**src/rtl/spi_byte_rx.sv**
```systemverilog
// SPI receive deserializer: synchronizes sclk/mosi/ss_n into clk48, assembles bytes
// and buffers them in a small FIFO drained through a valid/ready handshake.
`timescale 1ns/1ps
module spi_byte_rx #(
  parameter int DEPTH         = 4,
  parameter bit LSB_FIRST     = 1'b1,
  parameter bit SAMPLE_RISING = 1'b0
) (
  input  logic       clk48,
  input  logic       rst,
  input  logic       spi_sclk,
  input  logic       spi_mosi,
  input  logic       spi_ss_n,
  output logic [7:0] rx_data,
  output logic       rx_valid,
  input  logic       rx_ready,
  output logic       ovf,
  input  logic       ovf_clr,
  output logic       frame_err,
  output logic       busy,
  output logic       dbg_state_o
);
  localparam int AW = $clog2(DEPTH);

  typedef enum logic {S_IDLE = 1'b0, S_SHIFT = 1'b1} state_e;

  state_e      state_q, state_d;
  logic        sclk_s1_q, sclk_s2_q, sclk_s3_q;
  logic        ss_s1_q, ss_s2_q, ss_s3_q;
  logic        mosi_s1_q, mosi_s2_q;
  logic [2:0]  bitcnt_q, bitcnt_d;
  logic [7:0]  shreg_q, shreg_d, shreg_next;
  logic        fe_q, fe_d;
  logic        ovf_q, ovf_d;
  logic [AW:0] wr_ptr_q, rd_ptr_q;
  logic [7:0]  mem_q [DEPTH];
  logic        sample_edge, ss_fall, ss_rise;
  logic        push, pop, push_ok, full, empty;

  // Handshake: a byte transfers on any clk48 rising edge where rx_valid and rx_ready are both 1.
  always_ff @(posedge clk48) begin
    if (rst) begin
      sclk_s1_q <= 1'b0;
      sclk_s2_q <= 1'b0;
      sclk_s3_q <= 1'b0;
      ss_s1_q   <= 1'b1;
      ss_s2_q   <= 1'b1;
      ss_s3_q   <= 1'b1;
      mosi_s1_q <= 1'b0;
      mosi_s2_q <= 1'b0;
    end else begin
      sclk_s1_q <= spi_sclk;
      sclk_s2_q <= sclk_s1_q;
      sclk_s3_q <= sclk_s2_q;
      ss_s1_q   <= spi_ss_n;
      ss_s2_q   <= ss_s1_q;
      ss_s3_q   <= ss_s2_q;
      mosi_s1_q <= spi_mosi;
      mosi_s2_q <= mosi_s1_q;
    end
  end

  assign sample_edge = SAMPLE_RISING ? (sclk_s2_q & ~sclk_s3_q) : (~sclk_s2_q & sclk_s3_q);
  assign ss_fall     = ~ss_s2_q & ss_s3_q;
  assign ss_rise     = ss_s2_q & ~ss_s3_q;
  assign shreg_next  = LSB_FIRST ? {mosi_s2_q, shreg_q[7:1]} : {shreg_q[6:0], mosi_s2_q};

  // An ss_n rise takes priority over a coincident sample edge.
  always_comb begin
    state_d  = state_q;
    bitcnt_d = bitcnt_q;
    shreg_d  = shreg_q;
    push     = 1'b0;
    fe_d     = 1'b0;
    case (state_q)
      S_IDLE: begin
        if (ss_fall) begin
          state_d  = S_SHIFT;
          bitcnt_d = 3'd0;
          shreg_d  = 8'd0;
        end
      end
      S_SHIFT: begin
        if (ss_rise) begin
          state_d = S_IDLE;
          fe_d    = (bitcnt_q != 3'd0);
        end else if (sample_edge) begin
          shreg_d  = shreg_next;
          bitcnt_d = bitcnt_q + 3'd1;
          push     = (bitcnt_q == 3'd7);
        end
      end
      default: state_d = S_IDLE;
    endcase
  end

  assign empty   = (wr_ptr_q == rd_ptr_q);
  assign full    = (wr_ptr_q[AW-1:0] == rd_ptr_q[AW-1:0]) && (wr_ptr_q[AW] != rd_ptr_q[AW]);
  assign pop     = ~empty & rx_ready;
  assign push_ok = push & (~full | pop);

  // A new overflow outranks a simultaneous clear.
  always_comb begin
    ovf_d = ovf_q;
    if (push && full && !pop) ovf_d = 1'b1;
    else if (ovf_clr)         ovf_d = 1'b0;
  end

  always_ff @(posedge clk48) begin
    if (rst) begin
      state_q  <= S_IDLE;
      bitcnt_q <= 3'd0;
      shreg_q  <= 8'd0;
      fe_q     <= 1'b0;
      ovf_q    <= 1'b0;
      wr_ptr_q <= '0;
      rd_ptr_q <= '0;
    end else begin
      state_q  <= state_d;
      bitcnt_q <= bitcnt_d;
      shreg_q  <= shreg_d;
      fe_q     <= fe_d;
      ovf_q    <= ovf_d;
      if (push_ok) wr_ptr_q <= wr_ptr_q + 1'b1;
      if (pop)     rd_ptr_q <= rd_ptr_q + 1'b1;
    end
  end

  always_ff @(posedge clk48) begin
    if (push_ok) mem_q[wr_ptr_q[AW-1:0]] <= shreg_next;
  end

  assign rx_valid    = ~empty;
  assign rx_data     = empty ? 8'd0 : mem_q[rd_ptr_q[AW-1:0]];
  assign ovf         = ovf_q;
  assign frame_err   = fe_q;
  assign busy        = (state_q == S_SHIFT);
  assign dbg_state_o = state_q;
endmodule

```
**config.mk**
```make
export PLATFORM = asap7
export DESIGN_NAME = spi_byte_rx
export DESIGN_NICKNAME = d
export VERILOG_FILES = /design/src/rtl/spi_byte_rx.sv
export SDC_FILE = /design/constraint.sdc
export NUM_CORES = 1
export LEC_CHECK = 0
export BUFFER_PORTS_ARGS = -buffer_cell BUFx2_ASAP7_75t_R
export CORE_MARGIN = 3
export CORE_UTILIZATION = 60
export CORNER = TC
export CTS_CLUSTER_DIAMETER = 30
export CTS_CLUSTER_SIZE = 30
export DETAILED_ROUTE_END_ITERATION = 10
export GPL_TIMING_DRIVEN = 0
export MAX_ROUTING_LAYER = M5
export PLACE_DENSITY = 0.89
export SLEW_MARGIN = 20
export SYNTH_ARGS = -nofsm -noshare
export SYNTH_HDL_FRONTEND = slang
export SYNTH_SLANG_ARGS = --single-unit
```
**constraint.sdc**
```tcl
# times in ps, capacitances in fF
create_clock -name clk48 -period 295 [get_ports clk48]
set_input_delay 14.75 -clock clk48 [delete_from_list [all_inputs] [get_ports clk48]]
set_output_delay 14.75 -clock clk48 [all_outputs]
set_load 10 [all_outputs]
```
==> flow_metrics.tcl, run 1 <==
set metrics [dict create \
    row_count 29 \
    crit_path_end_kind "output port" \
    m4WireLength_um 77 \
    critical_path.reg2reg.startpoint "rd_ptr_q[2]" \
    netlist_instances 295 \
    fill_cells 291 \
    synth_fp_nets 302 \
    detailroute.wirelength.m3_um 375 \
    cts_sinks 61 \
    antenna_violating_nets_post_route 0 \
    hold_wc_path_type "input port to register" \
    worst_slew_pin_slew_ps 92.9 \
    detail_route.vias_per_cell 6.27 \
    fin_worst_skew_ps 5.88 \
    req_time_crit_path_ps 280 \
    gr-usage-all-layers 0.0581 \
    hold_depth 4 \
    rsz0062_at_grt "true" \
    critPathCapture "rx_data[4]" \
    cp_cell_sequence "BUFx6f -> XNOR2x1 -> NAND3x1 -> BUFx3 -> OA21x2 -> BUFx6f" \
    cts_inserted_buffers 9 \
    drt-initial-drc-count 68 \
    design_power_total_uw 425 \
    syn_area_cell_um2 0.138 \
    yosys_most_used_dff "DFFHQNx1_ASAP7_75t_R" \
    synthDistinctLibCells 30 \
    clock_tree.htree_level_count 3 \
    post_layout_instance_count_excluding_filler_cells 421 \
    worst_setup_hold_path_clk_slew_ps 30 \
    grt_pass1_wl_mm 1.15 \
    setup_violations 0 \
    finalHoldViolCount 0 \
    worst_path_max_delay_cell "DFFHQNx1_ASAP7_75t_R" \
    timing.critical_path.from "wr_ptr_q[0]" \
    dp.cells 372 \
    power.density_nw_per_um2 8720 \
    die_span_y_um 14.2 \
    routedLengthm2_um 255 \
    p_leak_nw 55.6 \
    category_of_the_most_critical_setup_path "register to output port" \
    antenna_cells 0 \
    postRouteWirelength_um 731 \
    synth_warnings 1 \
    start_util 0.636 \
    timing.setup.tns_ps 0 \
    crit_path_start_kind "register" \
    hpwl_um 489 \
    gpl_wtd_cong 0.587 \
    maxClockFrequency_mhz 3480 \
    rrSetupSlack_ps 15 \
    utilization 0.763 \
    final_net_count 365 \
    cell_seen_most_often_among_critical_path_stages "BUFx6f_ASAP7_75t_R" \
    r2r-end "mem_q[0][5]" \
    total_die_area_um2 202 \
    via_count 2641 \
    core-area_um2 63.8 \
    fraction_of_final_layout_cells_with_drive_strength_greater_than_1 0.477 \
    area_delta_synth_final_pct 20.1 \
    routedWlPerCell_um 1.74 \
    cp_max_fo 5 \
    io_pins 20 \
    library_cell_used_as_clock_root_buffer "BUFx2_ASAP7_75t_R" \
    yosysSeqAreaShare 0.438 \
    clock_tree_from_tritoncts "built" \
    cp.arrival_ps 272 \
    synth_area_um2 40.6 \
    period_share 0.973 \
    io_buffer_count 19 \
    drcViolationCount 0 \
    grt_start_max_net_pins 11 \
    drt_pre_antenna_iters 6 \
    timing.max_cap.violations 0 \
    outcome "completed" \
    placedInstanceArea_um2 43.7 \
    clock_path_buffers 2 \
    clk-insertion-delay-late_ps 63 \
    yosys_register_bits 61 \
    worst_ir_drop_vdd_v 0.00223 \
    worst_r2r_path_depth 7 \
    ys_async_sr_fraction 0 \
    period_minus_slack_ps 287 \
    grt_pass1_vias 2448 \
    chipWidth_um 14.2 \
    worst_slew_margin_rel 0.710 \
    globalRouteOverflowTotal 0 \
    cp_slowest_stage_delay_ps 57 \
    drv_slew 0 \
    final_area_um2 48.7 \
]
routing by layer:
layer	track usage	up-vias	share of wire
M4	0.0179	23	0.11
M3	0.0908	110	0.51
M6	-	0	0
M1	-	1092	-
M5	0.0172	0	0.030
M7	-	-	0
M2	0.0908	1416	0.35
layout by cell type (no fill, tap or decap), types with 3 or more instances in the layout:
cell                  instances
OA211x2_ASAP7_75t_R          17
BUFx2_ASAP7_75t_R            47
OAI22x1_ASAP7_75t_R           7
NAND2x1_ASAP7_75t_R          24
OA21x2_ASAP7_75t_R           11
BUFx3_ASAP7_75t_R            22
OR3x1_ASAP7_75t_R             3
DFFHQNx1_ASAP7_75t_R         59
XNOR2x2_ASAP7_75t_R           3
NOR2x1_ASAP7_75t_R            7
AND3x1_ASAP7_75t_R            8
INVx1_ASAP7_75t_R            31
AND2x2_ASAP7_75t_R           39
BUFx6f_ASAP7_75t_R           17
AOI21x1_ASAP7_75t_R          34
OR4x1_ASAP7_75t_R             5
cell type report:
type | instances | area (um2) | share of cell area
repair buffers | 52 | 4.68 | 0.0960
plain buffers | 24 | 2.42 | 0.0497
well taps | 58 | 1.69 | 0.0347
multi-input cells | 179 | 19.3 | 0.395
flip-flops and latches | 61 | 17.8 | 0.366
inverters | 31 | 1.36 | 0.0278
clock buffers | 14 | 1.37 | 0.0281
clock inverters | 2 | 0.146 | 0.00299
through the flow:
| step | setup WS [ps] | hold WS, ps |
|---|---|---|
| floorplan | 26.7 | 20.8 |
| global placement | 30.3 | 37.5 |
| detailed placement | 28.0 | 37.8 |
| CTS | 1.45 | 0.898 |
| global route | -4.07 | 0.959 |
| finish | 8.02 | 4.85 |
how the worst min path moves through the flow:
stage | endpoint | start
final | ss_s1_q | spi_ss_n
after global routing | ss_s1_q | spi_ss_n
after CTS | rd_ptr_q[1] | rx_ready
after detailed placement | mosi_s1_q | spi_mosi
after global placement | mosi_s1_q | spi_mosi
after floorplan | mosi_s1_q | spi_mosi
registers in the layout, summed over array words and instances (netlist names), named ones only:
signal and cells:
ss_s3_q 1, mosi_s2_q 1, sclk_s3_q 1, sclk_s2_q 1
ovf 1, ss_s2_q 1, ss_s1_q 1, mosi_s1_q 1
busy 1, mem_q 32, bitcnt_q 3, frame_err 1
wr_ptr_q 3, rd_ptr_q 3, shreg_q 7, sclk_s1_q 1
timing repair:
action                                 in CTS  in global routing
setup endpoints to repair                   9                  8
gates resized for setup                    14                 23
endpoints found under the hold margin       9                  2
cloned                                      0                  2
setup buffers                               3                 16
hold buffers                               11                  1
cells in the mapped netlist, types with 6 or more instances:
| master | count | area share |
|---|---|---|
| OA21x2_ASAP7_75t_R | 11 | 0.028 |
| OAI22x1_ASAP7_75t_R | 7 | 0.025 |
| OA211x2_ASAP7_75t_R | 17 | 0.049 |
| NOR2x1_ASAP7_75t_R | 7 | 0.015 |
| NAND2x1_ASAP7_75t_R | 24 | 0.052 |
| AND3x1_ASAP7_75t_R | 8 | 0.017 |
| AOI21x1_ASAP7_75t_R | 34 | 0.098 |
| INVx1_ASAP7_75t_R | 31 | 0.033 |
| BUFx6f_ASAP7_75t_R | 6 | 0.022 |
| AND2x2_ASAP7_75t_R | 39 | 0.084 |
| DFFHQNx1_ASAP7_75t_R | 61 | 0.44 |
| BUFx2_ASAP7_75t_R | 18 | 0.032 |
critical path, delay by kind of cell, from the launching register on:
family / cells / cell delay, ps
and+or+nand+nor: 1 / 28
buffers and inverters: 3 / 74
xor gates and xnor gates: 1 / 23
DFF: 1 / 57
AOI/OAI and AO/OA: 1 / 24
cells by family (layout without fill, tap and decap cells):
| family | count (synthesis) | count (layout) | synth area share |
|---|---|---|---|
| and+or+nand+nor | 96 | 96 | 0.219 |
| adders and majority gates | 1 | 1 | 0.00323 |
| xor gates and xnor gates | 8 | 8 | 0.0327 |
| AOI/OAI and AO/OA | 74 | 74 | 0.219 |
| buffers and inverters | 55 | 123 | 0.0873 |
| DFF | 61 | 61 | 0.438 |
report_power, final:
group,switching [mW],total (mW),internal (mW),leakage [nW]
Combinational,0.00827,0.0148,0.00646,40.7
Clock,0.0886,0.165,0.0768,1.72
Sequential,0.00126,0.245,0.244,13.3
Total,0.0981,0.425,0.327,55.6
Power figures use the tool's default switching activity.
==> run 2: changes to the inputs <==
- SETUP_SLACK_MARGIN: default -> 20.0
==> run 2 against run 1 <==
Net effect:
- core utilization rose by 0.78 points
- register-to-register slack improved by 3 ps
- cell area rose by 1.0%
- maximum frequency about the same
- critical path type unchanged
- combinational power about the same
- final cell count fell by 0.71%
- largest power group unchanged
- hold slack improved by 0.24 ps
==> flow_metrics.tcl, run 2 (same netlist as run 1, synthesis figures left out) <==
set metrics [dict create \
    finalHoldViolCount 0 \
    timing.max_cap.violations 0 \
    fraction_of_final_layout_cells_with_drive_strength_greater_than_1 0.486 \
    drt-initial-drc-count 71 \
    category_of_the_most_critical_setup_path "register to output port" \
    postRouteWirelength_um 765 \
    largest_register_ff_count 32 \
    chipWidth_um 14.2 \
    final-seq-area_um2 17.8 \
    detail_route.vias_per_cell 6.35 \
    crit_path_end_kind "output port" \
    drt_pre_antenna_iters 4 \
    mostFrequentLayoutCell "DFFHQNx1_ASAP7_75t_R" \
    worst_ir_drop_vdd_v 0.00219 \
    core-area_um2 63.8 \
    p_leak_nw 56.8 \
    grt_start_max_net_pins 11 \
    start_util 0.636 \
    clock_tree_from_tritoncts "built" \
    cell_seen_most_often_among_critical_path_stages "BUFx6f_ASAP7_75t_R" \
    grt_pass1_vias 2522 \
    antenna_violating_nets_post_route 0 \
    multi_input_area_um2 19.6 \
    internal-power_uw 327 \
    area_delta_synth_final_pct 21.3 \
    worst_slew_pin_slew_ps 91.8 \
    crit_path_start_kind "register" \
    drv_slew 0 \
    p_comb_frac 0.035 \
    worst_setup_hold_path_clk_slew_ps 31 \
    cts_sinks 61 \
    req_time_crit_path_ps 280 \
    power.share.clock 0.391 \
    antenna_cells 0 \
    grt.m2_usage 0.0962 \
    via_count 2654 \
    cp_cell_sequence "BUFx6f -> XNOR2x1 -> NAND3x2 -> BUFx6f -> OA21x2 -> BUFx6f" \
    most_used_routing_layer_in_global_routing "M3" \
    gpl_wtd_cong 0.587 \
    io_pins 20 \
    worst_slew_margin_rel 0.713 \
    sequential_cell_fraction_of_total_power 0.574 \
    total_die_area_um2 202 \
    cts_inserted_buffers 9 \
    row_count 29 \
    die_span_y_um 14.2 \
    worst_path_max_delay_cell "DFFHQNx1_ASAP7_75t_R" \
    period_share 0.973 \
    clk-insertion-delay-late_ps 63 \
    library_cell_used_as_clock_root_buffer "BUFx2_ASAP7_75t_R" \
    maxClockFrequency_mhz 3480 \
    utilization 0.771 \
    clock_path_buffers 2 \
    final_net_count 362 \
    grt_pass1_wl_mm 1.21 \
    switching_share 0.233 \
    fin_worst_skew_ps 5.90 \
    gr-usage-all-layers 0.0617 \
    outcome "completed" \
    design_power_total_uw 427 \
    layout_common_cells "DFFHQNx1_ASAP7_75t_R, BUFx2_ASAP7_75t_R, AND2x2_ASAP7_75t_R" \
    setup_violations 0 \
    hpwl_um 489 \
    drcViolationCount 0 \
    grtUsagem3 0.0968 \
    hold_wc_path_type "input port to register" \
    p_sw_uw 99.6 \
    power.density_nw_per_um2 8660 \
    grt_use_m4 0.0197 \
    rsz0062_at_grt "true" \
    cp_slowest_stage_delay_ps 58 \
    fill_cells 275 \
    globalRouteOverflowTotal 0 \
    cp_max_fo 5 \
    io_buffer_count 19 \
    cp.arrival_ps 272 \
    period_minus_slack_ps 287 \
    routedWlPerCell_um 1.83 \
    clock_tree.htree_level_count 3 \
]
## run 2: cell count changes in the layout (fill, tap and decap cells not counted), sizes merged
cell  change
BUF       -3
## run 2: worst max-delay path: cells and delay by family (launching register included)
kind	cells	cell delay, ps
buffers and inverters	3	69
flip-flops	1	58
AND/OR/NAND/NOR	1	29
AO/OA/AOI/OAI	1	24
XOR/XNOR	1	26
## run 2: power groups by stage
stage / combinational, mW / clock (mW) / sequential (mW)
after floorplan: 0.00912 / 0 / 0.255
after global placement: 0.0120 / 0 / 0.255
after detailed placement: 0.0121 / 0 / 0.255
after CTS: 0.0147 / 0.166 / 0.245
after global routing: 0.0158 / 0.175 / 0.245
final: 0.0150 / 0.167 / 0.245
## run 2: per-stage QoR
step | instance area (um2) | hold slack (ps) | instances | setup TNS [ps] | setup WS, ps
detailed placement | 43.7 | 37.8 | 372 | 0 | 28.0
global placement | 43.7 | 37.5 | 372 | 0 | 30.3
floorplan | 40.6 | 20.8 | 295 | 0 | 26.7
global route | 49.2 | 1.02 | 418 | -3.23 | -1.24
finish | 49.2 | 5.09 | 418 | 0 | 7.88
CTS | 48.0 | 2.50 | 412 | 0 | 9.54
## run 2: final timing paths
check	startpoint	end	slack [ps]	depth (start not counted)
worst max-delay path	wr_ptr_q[0]	rx_data[2]	8	6
worst min-delay path	spi_ss_n	ss_s1_q	5	4
worst max register to register	rd_ptr_q[2]	wr_ptr_q[2]	18	7
worst min register to register	ss_s1_q	ss_s2_q	46	1
## run 2: metal layers
layer  vias up  routed length [um]  share of wire
M7           -                   0              0
M6           0                   0              0
M5           0                  21          0.027
M4          24                  63          0.082
M3         117                 404           0.53
M2        1429                 275           0.36
M1        1084                   -              -
## run 2: layout make-up
class,count,area share
inverters,31,0.0275
repair buffers,49,0.0977
clock inverters,2,0.00296
multi-input cells,179,0.398
well taps,58,0.0343
clock buffers,14,0.0278
flip-flops and latches,61,0.362
plain buffers,24,0.0495
## run 2: repair_timing
item                                    CTS  global route
resized for setup                        32            18
cloned                                    2             0
pin swaps                                 0             7
endpoints found under the hold margin    10             0
endpoints found under the setup margin    9            41
hold buffers                             12             0
setup buffers                            10             6
==> run 3: changes to the inputs <==
- CORE_UTILIZATION: 60 -> 54
- PLACE_DENSITY: 0.89 -> 0.85
- clock period: 295 -> 240 ps (I/O delays scaled with it)
==> run 3 against run 2 <==
Net effect:
- the run now ends with setup timing unresolved
- die area grew 6.3%
- final cell count grew 3.6%
- routed wire length grew 2.7%
- combinational power grew 67%
- first-iteration DRC count shrank 45%
- critical path depth shrank 2
- clock skew grew 1.6 ps
- hold slack gained 0.70 ps
- setup slack lost 49 ps
- highest routed layer unchanged
==> flow_metrics.tcl, run 3 (same netlist as run 1, synthesis figures left out) <==
set metrics [dict create \
    fin_worst_skew_ps 7.48 \
    clock_path_buffers 2 \
    design_power_total_uw 591 \
    worst_path_max_delay_cell "DFFHQNx2_ASAP7_75t_R" \
    total_die_area_um2 215 \
    cp.arrival_ps 269 \
    fill_cells 310 \
    layout_common_cells "DFFHQNx1_ASAP7_75t_R, BUFx2_ASAP7_75t_R, AOI21x1_ASAP7_75t_R" \
    power.density_nw_per_um2 11400 \
    fraction_of_final_layout_cells_with_drive_strength_greater_than_1 0.507 \
    placedInstanceArea_um2 44.0 \
    crit_path_end_kind "output port" \
    clk-insertion-delay-late_ps 65 \
    drv_slew 0 \
    outcome "finished, violations left" \
    cts_sinks 61 \
    start_util 0.561 \
    globalRouteOverflowTotal 0 \
    area_delta_synth_final_pct 27.6 \
    clock_tree_from_tritoncts "built" \
    p_comb_frac 0.042 \
    finalHoldViolCount 0 \
    hpwl_um 495 \
    p_leak_nw 61.9 \
    worst_slew_pin_slew_ps 62.0 \
    core-area_um2 72.3 \
    timing.final.ws_setup_ps -40.9 \
    io_buffer_count 19 \
    pre_cts_slack_ps -27.8 \
    timing.setup.tns_ps -1403 \
    timing.max_cap.violations 0 \
    hold_slack_ps 5.79 \
    antenna_cells 0 \
    final_net_count 373 \
    failed_checks "setup timing" \
    sequential_cell_fraction_of_total_power 0.508 \
    category_of_the_most_critical_setup_path "register to output port" \
    cts_inserted_buffers 9 \
    grt_start_max_net_pins 12 \
    cp_max_fo 10 \
    detail_route.vias_per_cell 6.26 \
    hold_wc_path_type "input port to register" \
    drt-initial-drc-count 39 \
    antenna_violating_nets_post_route 0 \
    row_count 31 \
    drt_pre_antenna_iters 4 \
    clock_tree.htree_level_count 3 \
    worst_setup_hold_path_clk_slew_ps 34 \
    largest_register_ff_count 32 \
    period_minus_slack_ps 281 \
    setup_violations 49 \
    gr-usage-all-layers 0.0587 \
    cp_cell_sequence "BUFx3 -> OA211x2 -> OA21x2 -> BUFx6f" \
    crit_path_start_kind "register" \
    worst_slew_margin_rel 0.806 \
    gpl_wtd_cong 0.622 \
    cp_slowest_stage_delay_ps 82 \
    switching_share 0.220 \
    postRouteWirelength_um 786 \
    io_pins 20 \
    critical_path.top_delay_family "flip-flops" \
    rsz0062_at_grt "true" \
    grt_pass1_vias 2621 \
    chipWidth_um 14.7 \
    library_cell_used_as_clock_root_buffer "BUFx2_ASAP7_75t_R" \
    via_count 2709 \
    routedWlPerCell_um 1.82 \
    p_sw_uw 130 \
    req_time_crit_path_ps 228 \
    mostFrequentLayoutCell "DFFHQNx1_ASAP7_75t_R" \
    drcViolationCount 0 \
    grt_pass1_wl_mm 1.25 \
    final_area_um2 51.8 \
    critical_path.n_buffers_inverters 2 \
    power.share.clock 0.450 \
    period_share 1.17 \
    die_span_y_um 14.7 \
    maxClockFrequency_mhz 3560 \
    internal-power_uw 461 \
    worst_ir_drop_vdd_v 0.00325 \
]
==> run 3: changes by cell type in the layout (fill, tap and decap cells not counted), sizes merged <==
cell / change
BUF: +10
INV: +1
==> run 3: worst paths after layout <==
| path | endpoint | depth (start not counted) | slack, ps | from |
|---|---|---|---|---|
| setup / recovery | rx_data[4] | 4 | -41 | register |
| hold / removal | ovf | 5 | 6 | ovf_clr |
| setup reg to reg | wr_ptr_q[2] | 7 | -40 | wr_ptr_q[2] |
| hold reg to reg | mosi_s2_q | 1 | 44 | mosi_s1_q |
==> run 3: power groups by stage <==
stage	logic (mW)	registers [mW]	clock network [mW]
after floorplan	0.0112	0.314	0
after global placement	0.0149	0.314	0
after detailed placement	0.0151	0.314	0
after CTS	0.0225	0.300	0.266
after global routing	0.0258	0.300	0.277
final	0.0250	0.300	0.266
==> run 3: layout make-up <==
cell class / instances / area [um2] / area share
inverter: 31 / 1.40 / 0.0270
clock inverter: 3 / 0.219 / 0.00422
tap: 62 / 1.81 / 0.0349
timing repair buffer: 60 / 5.89 / 0.114
buffer: 24 / 2.64 / 0.0509
clock buffer: 13 / 1.85 / 0.0357
multi-input combinational: 179 / 20.2 / 0.389
sequential: 61 / 17.8 / 0.344
==> run 3: stage by stage <==
step | std cells | util
floorplan | 295 | -
global placement | 376 | 0.608
detailed placement | 376 | 0.608
CTS | 427 | 0.706
global route | 433 | 0.716
finish | 433 | 0.716
==> run 3: per-layer routing <==
metal	share of wire	vias up	wire, um	GRT usage
M7	0	-	0	-
M6	0	0	0	-
M5	0.022	0	17	0.0129
M4	0.087	21	68	0.0219
M3	0.52	111	410	0.0963
M2	0.37	1468	289	0.0869
M1	-	1109	-	-
==> run 3: worst reg2reg max path, stage by stage, from the launching register on <==
cell,delay [ps]
DFFHQNx1_ASAP7_75t_R,61
BUFx3_ASAP7_75t_R,25
XOR2x2_ASAP7_75t_R,31
AND4x2_ASAP7_75t_R,51
OR5x1_ASAP7_75t_R,34
BUFx3_ASAP7_75t_R,27
XOR2x1_ASAP7_75t_R,24
AND2x4_ASAP7_75t_R,20
==> run 3: repair_timing <==
item                       CTS  global route
setup buffers               19             6
cloned                       3             0
hold buffers                13             0
hold endpoints to repair    18             0
pin swaps                    8            14
setup endpoints to repair   60            61
gates resized for setup     61             5
